## src/rtl/fetch_pkg.sv

```systemverilog
// Shared types and helpers for the fetch PC generator and its branch target buffer.
// The entry layout is sized from the package constants, which match the top-level defaults.
package fetch_pkg;

    localparam int WORD_SIZE   = 32;
    localparam int BTB_ENTRIES = 16;
    localparam int IDX_BITS    = $clog2(BTB_ENTRIES);
    localparam int TAG_BITS    = WORD_SIZE - IDX_BITS - 2;

    localparam logic [1:0] CTR_WNT = 2'b01;
    localparam logic [1:0] CTR_WT  = 2'b10;

    typedef struct packed {
        logic                  valid;
        logic [TAG_BITS-1:0]   tag;
        logic [WORD_SIZE-1:0]  target;
        logic [1:0]            ctr;
    } btb_entry_t;

    // Two-bit saturating direction counter.
    function automatic logic [1:0] sat_ctr_next(input logic [1:0] ctr, input logic taken);
        logic [1:0] result;
        result = ctr;
        if (taken) begin
            if (ctr != 2'b11) result = 2'(ctr + 2'd1);
        end else begin
            if (ctr != 2'b00) result = 2'(ctr - 2'd1);
        end
        return result;
    endfunction

endpackage

```

## src/rtl/btb_array.sv

```systemverilog
// Direct-mapped BTB storage: one combinational read port and one registered training port.
// Reads always return the contents before this cycle's update (read-before-write).
module btb_array
    import fetch_pkg::*;
#(
    parameter int  WordSize   = WORD_SIZE,
    parameter int  BtbEntries = BTB_ENTRIES,
    localparam int IdxBits    = $clog2(BtbEntries),
    localparam int TagBits    = WordSize - IdxBits - 2
) (
    input  logic                clk,
    input  logic                rstn,
    input  logic [IdxBits-1:0]  rd_idx,
    output btb_entry_t          rd_entry,
    input  logic                upd_valid,
    input  logic [WordSize-1:0] upd_pc,
    input  logic [WordSize-1:0] upd_target,
    input  logic                upd_taken
);

    btb_entry_t         entry_q [BtbEntries];
    logic [IdxBits-1:0] upd_idx;
    logic [TagBits-1:0] upd_tag;
    logic               unused_upd_lsb;

    assign upd_idx        = upd_pc[IdxBits+1:2];
    assign upd_tag        = upd_pc[WordSize-1:IdxBits+2];
    assign unused_upd_lsb = ^upd_pc[1:0];
    assign rd_entry       = entry_q[rd_idx];

    generate
        for (genvar gi = 0; gi < BtbEntries; gi++) begin : g_entry
            btb_entry_t entry_reg;
            btb_entry_t entry_next;
            logic       upd_hit;

            assign entry_q[gi] = entry_reg;
            assign upd_hit     = entry_reg.valid && (entry_reg.tag == upd_tag);

            always_comb begin
                entry_next = entry_reg;
                if (upd_valid && (upd_idx == IdxBits'(gi))) begin
                    if (upd_hit) begin
                        entry_next.ctr = sat_ctr_next(entry_reg.ctr, upd_taken);
                        if (upd_taken) entry_next.target = upd_target;
                    end else if (upd_taken) begin
                        // Not-taken misses are not worth a slot; only taken branches allocate.
                        entry_next.valid  = 1'b1;
                        entry_next.tag    = upd_tag;
                        entry_next.target = upd_target;
                        entry_next.ctr    = CTR_WT;
                    end
                end
            end

            always_ff @(posedge clk or negedge rstn) begin
                if (!rstn) begin
                    entry_reg.valid  <= 1'b0;
                    entry_reg.tag    <= '0;
                    entry_reg.target <= '0;
                    entry_reg.ctr    <= CTR_WNT;
                end else begin
                    entry_reg <= entry_next;
                end
            end
        end
    endgenerate

endmodule

```

## src/rtl/fetch_pc_gen.sv

```systemverilog
// Fetch-stage PC register with BTB-based next-PC prediction.
// Redirects from the branch controller take priority over stalls.
module fetch_pc_gen
    import fetch_pkg::*;
#(
    parameter int                   WordSize    = WORD_SIZE,
    parameter int                   BtbEntries  = BTB_ENTRIES,
    parameter logic [WordSize-1:0]  ResetVector = '0,
    localparam int                  IdxBits     = $clog2(BtbEntries),
    localparam int                  TagBits     = WordSize - IdxBits - 2
) (
    input  logic                clk,
    input  logic                rstn,
    input  logic                stall,
    input  logic                flush_n,
    input  logic [WordSize-1:0] redirect_pc,
    input  logic                upd_valid,
    input  logic [WordSize-1:0] upd_pc,
    input  logic [WordSize-1:0] upd_target,
    input  logic                upd_taken,
    output logic [WordSize-1:0] pc,
    output logic                pred_taken,
    output logic [WordSize-1:0] pred_adder,
    output logic [WordSize-1:0] pred_pc,
    output logic                fetch_valid
);

    logic [WordSize-1:0] pc_reg;
    logic [WordSize-1:0] pc_next;
    logic [WordSize-1:0] pc_plus4;
    logic                started_reg;
    logic [IdxBits-1:0]  lookup_idx;
    logic [TagBits-1:0]  lookup_tag;
    logic                btb_hit;
    btb_entry_t          rd_entry;

    assign lookup_idx = pc_reg[IdxBits+1:2];
    assign lookup_tag = pc_reg[WordSize-1:IdxBits+2];
    assign pc_plus4   = pc_reg + WordSize'(4);

    btb_array #(
        .WordSize   (WordSize),
        .BtbEntries (BtbEntries)
    ) u_btb (
        .clk        (clk),
        .rstn       (rstn),
        .rd_idx     (lookup_idx),
        .rd_entry   (rd_entry),
        .upd_valid  (upd_valid),
        .upd_pc     (upd_pc),
        .upd_target (upd_target),
        .upd_taken  (upd_taken)
    );

    assign btb_hit    = rd_entry.valid && (rd_entry.tag == lookup_tag);
    assign pred_taken = btb_hit && rd_entry.ctr[1];

    // pred_pc carries the path not chosen so the controller can recover on a mispredict.
    always_comb begin
        pred_adder = pc_plus4;
        pred_pc    = pc_plus4;
        if (pred_taken) begin
            pred_adder = rd_entry.target;
        end else if (btb_hit) begin
            pred_pc = rd_entry.target;
        end
    end

    always_comb begin
        pc_next = pred_adder;
        if (!flush_n) begin
            pc_next = redirect_pc & ~WordSize'(3);
        end else if (stall) begin
            pc_next = pc_reg;
        end
    end

    always_ff @(posedge clk or negedge rstn) begin
        if (!rstn) begin
            pc_reg      <= ResetVector;
            started_reg <= 1'b0;
        end else begin
            pc_reg      <= pc_next;
            started_reg <= 1'b1;
        end
    end

    assign pc          = pc_reg;
    assign fetch_valid = started_reg & flush_n;

endmodule

```

## config.mk

```make
export PLATFORM = asap7
export DESIGN_NAME = fetch_pc_gen
export DESIGN_NICKNAME = d
export VERILOG_FILES = /design/src/rtl/fetch_pkg.sv /design/src/rtl/btb_array.sv /design/src/rtl/fetch_pc_gen.sv
export SDC_FILE = /design/constraint.sdc
export NUM_CORES = 2
export LEC_CHECK = 0
export ABC_AREA = 1
export BUFFER_PORTS_ARGS = -buffer_cell BUFx2_ASAP7_75t_R
export CAP_MARGIN = 15
export CORE_ASPECT_RATIO = 1.75
export CORE_UTILIZATION = 40
export CORNER = TC
export DETAILED_ROUTE_END_ITERATION = 7
export GPL_ROUTABILITY_DRIVEN = 0
export GPL_TIMING_DRIVEN = 0
export SETUP_SLACK_MARGIN = 30.0
export SLEW_MARGIN = 5
export SYNTH_ARGS = -nofsm -noshare
export SYNTH_HDL_FRONTEND = slang
export SYNTH_HIERARCHICAL = 1
export SYNTH_MINIMUM_KEEP_SIZE = 0
export SYNTH_SLANG_ARGS = --single-unit
```

## constraint.sdc

```tcl
# times in ps, capacitances in fF
create_clock -name clk -period 1220 [get_ports clk]
set_clock_uncertainty 15 [all_clocks]
set_input_delay 244 -clock clk [delete_from_list [all_inputs] [get_ports clk]]
set_output_delay 244 -clock clk [all_outputs]
set_load 2 [all_outputs]
```

==> out/metrics.sh <==
WORST-ENDPOINT-ARRIVAL_PS=893
REPORT.FINAL.SETUP_VIOL=0
CRITICAL_PATH.SLOWEST_CELL='DFFASRHQNx1_ASAP7_75t_R'
TRITONCTS='done'
LARGEST_REGISTER_FF_COUNT=976
CRIT_PATH_START='pc[2]'
CRITICAL_PATH.CELL_CHAIN='INVx1 -> BUFx2 -> BUFx2 -> BUFx2 -> BUFx2 -> AOI21x1 -> OR3x1 -> AO32x1 -> XOR2x2 -> NAND2x1 -> NOR2x1 -> AND3x1 -> AND2x2 -> NAND2x1 -> NOR2x2 -> BUFx3 -> NAND2x1 -> OAI21x1 -> BUFx2'
FLOW.AREA_GROWTH_FROM_SYNTHESIS_PCT=10.4
TIMING.CRITICAL_PATH.TO_TYPE='output port'
SETUP_TOTAL_NEGATIVE_SLACK_PS=0
CTS_HOLD_REPAIR_BUFFERS=0
STATUS='finished, final reports clean'
PLACED_CELLS_INCL_TAPS=9901
WORST-SLEW-PIN-TRANSITION_PS=286
CRITPATHBUFINV=7
WORSTSKEWPAIRLATENCY_PS=108
FIN_CRIT_SH=0.944
MAXSLEWVIOLCOUNT=0
CRITPATHLAUNCHTYPE='flip-flop'
DIE_W_UM=41.1
IOS=200
RR_WORST_DEPTH=17
SWSHARE=0.411
DRT-WIRELENGTH-PER-CELL_UM=5.14
FP.DIEH_UM=70.4
CRITICALPATHCATEGORY='flip-flop to output port'
FINISH.INSTANCE_AREA_UM2=1180
PERIOD_NEEDED_PS=1152
CLOCK-SINKS=1009
FINAL_CORE_UTILIZATION=0.443
REMAINING_DRC_ERRORS=0
HOLD_CLASS='flip-flop to flip-flop'
REPORT.FINAL.HOLD_VIOL_COUNT=0
GRT_SETUP_UNREPAIRED='no'
INSERTEDDIODECOUNT=0
ENDPOINT='pred_pc[21]'
CTS_SETUP_BUFFERS=0
WORST-ENDPOINT-REQUIRED_PS=961
CRITICAL_PATH.MAX_FANOUT=10
SYNTH_AREA_PER_CELL_UM2=0.133
POST-PLACE-WS_PS=208
CPLARGESTDELAYFAMILY='buffers and inverters'
DETAILEDPLACEMENTHPWL_UM=39600
FINALPOWER_mW=3.98
FINALNONFILLERCELLS=9999
CTS_INSERTED_BUFFERS=54
OVERFLOW=0
WORST_R2R_STARTPOINT='pc[2]'
GRT_MAX_DEGREE=94
TIMING.MAX_SLEW.REL_SLACK=0.107
POWER_LEAKAGE_nW=802
SETUP_SLACK_PS=68.1
GROUTE.USAGE.OVERALL=0.205
HTREE_NUM_LEVELS=2
DPL-INSTANCE-AREA_UM2=1150
YS_WARN_COUNT=33
START_UTIL=0.401
ROUTE.ANTENNA.REMAINING_NETS=0
CLK_PIN_SLEW_WORST_PATHS_PS=19
LAYOUT_CELL_SHARE_WITH_DRIVE_STRENGTH_BEYOND_1=0.185
PORT_BUFFERS=173
CRIT_CELLS=19
FINAL_NETS=9426
CLOCK_PATH_BUFFERS=3
SWITCHING_POWER_mW=1.64
TIMING.CRITICAL_PATH.MODE_CELL='BUFx2_ASAP7_75t_R'
ROUTED_VIA_DENSITY=9.14
LARGEST_STAGE_DELAY_ON_THE_CRITICAL_PATH_PS=79
RRSETUPSLACK_PS=439
DIE-AREA_UM2=2900
TIMING.HOLD.WS_PS=41.4
GRT_FIRST_PASS_WIRELENGTH_UM=65400
SYNTHESIS.INSTANCES=8074
MAX-VDD-IR-DROP_uV=1550
P_INT_mW=2.34
PWR-SHARE-COMB=0.414
POWER-PER-CELL-AREA_nW_PER_UM2=3370
PWR-SHARE-CLK=0.226
NETLIST_AREA_UM2=1070
CAP_VIOL_MAX_COUNT=0
CTS_REPAIR_RESIZE_COUNT=0
VIAS=91400
CTSROOTBUFFERMASTER='BUFx16f_ASAP7_75t_R'
TIMING.FMAX_MHz=868
CORE_AREA_UM2=2670
REGTOREGENDPOINT='pc[16]'
ROUTED_WIRELENGTH_UM=51400
SHARE_SEQ_OF_TOTAL_POWER=0.360
DR.PASS1.ITERS=6
DRT_ITER0_MARKERS=2180
PLACEMENTROWS=253
FIRST_GLOBAL_VIAS=75500
## how the worst min path moves through the flow
| stage | startpoint | to | cells after the start |
|---|---|---|---|
| final | u_btb/entry_q[792] | u_btb/entry_q[792] | 1 |
| after CTS | u_btb/entry_q[792] | u_btb/entry_q[792] | 1 |
| after floorplan | u_btb/entry_q[792] | u_btb/entry_q[792] | 1 |
| after global routing | u_btb/entry_q[792] | u_btb/entry_q[792] | 1 |
| after detailed placement | u_btb/entry_q[792] | u_btb/entry_q[792] | 1 |
| after global placement | u_btb/entry_q[792] | u_btb/entry_q[792] | 1 |
## layout by cell type, fill, tap and decap left out, types with 10 or more instances in the layout
cell type and n:
INVx1_ASAP7_75t_R 467, BUFx10_ASAP7_75t_R 12, BUFx24_ASAP7_75t_R 62, XOR2x2_ASAP7_75t_R 160
OR3x1_ASAP7_75t_R 207, AO22x1_ASAP7_75t_R 11, TIEHIx1_ASAP7_75t_R 1010, AO32x1_ASAP7_75t_R 60
BUFx12f_ASAP7_75t_R 46, NAND3x1_ASAP7_75t_R 119, AOI211x1_ASAP7_75t_R 11, BUFx8_ASAP7_75t_R 12
INVx3_ASAP7_75t_R 10, NAND2x2_ASAP7_75t_R 31, NOR3x1_ASAP7_75t_R 59, INVx2_ASAP7_75t_R 16
BUFx4f_ASAP7_75t_R 32, AND3x1_ASAP7_75t_R 135, OR2x2_ASAP7_75t_R 33, BUFx2_ASAP7_75t_R 648
BUFx3_ASAP7_75t_R 60, AOI22x1_ASAP7_75t_R 88, AOI21x1_ASAP7_75t_R 546, DFFASRHQNx1_ASAP7_75t_R 1009
OAI21x1_ASAP7_75t_R 515, NOR2x1_ASAP7_75t_R 1058, NAND2x1_ASAP7_75t_R 1078, AO21x1_ASAP7_75t_R 1141
BUFx6f_ASAP7_75t_R 77, AND2x2_ASAP7_75t_R 154, AND4x1_ASAP7_75t_R 16, XNOR2x2_ASAP7_75t_R 100
OAI22x1_ASAP7_75t_R 87, OA21x2_ASAP7_75t_R 240
## metal layers
metal / track usage / vias to the layer above / wire length, um
M6: 0 / 10 / 18
M2: 0.331 / 51500 / 12500
M3: 0.434 / 9386 / 25200
M1: - / 28200 / -
M4: 0.0625 / 2358 / 5990
M5: 0.184 / 36 / 7700
M7: 0 / - / 16
## worst reg2reg max path, stage by stage, from the launching register on
cell                     delay [ps]
DFFASRHQNx1_ASAP7_75t_R          79
INVx1_ASAP7_75t_R                54
BUFx2_ASAP7_75t_R                58
BUFx2_ASAP7_75t_R                55
BUFx2_ASAP7_75t_R                60
BUFx2_ASAP7_75t_R                64
AOI21x1_ASAP7_75t_R              52
OR3x1_ASAP7_75t_R                38
AO32x1_ASAP7_75t_R               48
XOR2x2_ASAP7_75t_R               37
NAND2x1_ASAP7_75t_R              14
NOR2x1_ASAP7_75t_R               15
NAND2x1_ASAP7_75t_R              22
NOR3x2_ASAP7_75t_R               29
BUFx3_ASAP7_75t_R                48
NAND3x1_ASAP7_75t_R              39
AOI21x1_ASAP7_75t_R              18
OAI21x1_ASAP7_75t_R              15
## power groups by stage
stage / sequential [mW] / combinational, mW / clock, mW
floorplan: 1.36 / 1.25 / 0
global placement: 1.48 / 1.58 / 0
detailed placement: 1.44 / 1.60 / 0
CTS: 1.42 / 1.60 / 0.890
global route: 1.43 / 1.67 / 0.918
finish: 1.43 / 1.65 / 0.898
## area by class of cell
cell class	count	area, um2
tap	633	18.5
timing repair buffer	186	18.4
clock buffer	85	28.0
sequential	1009	382
fill	13800	1490
inverter	495	22.3
clock inverter	13	2.35
buffer	684	66.5
tie	1010	44.2
multi-input combinational	5884	599
Note: power is estimated with default switching activity, not from simulation.
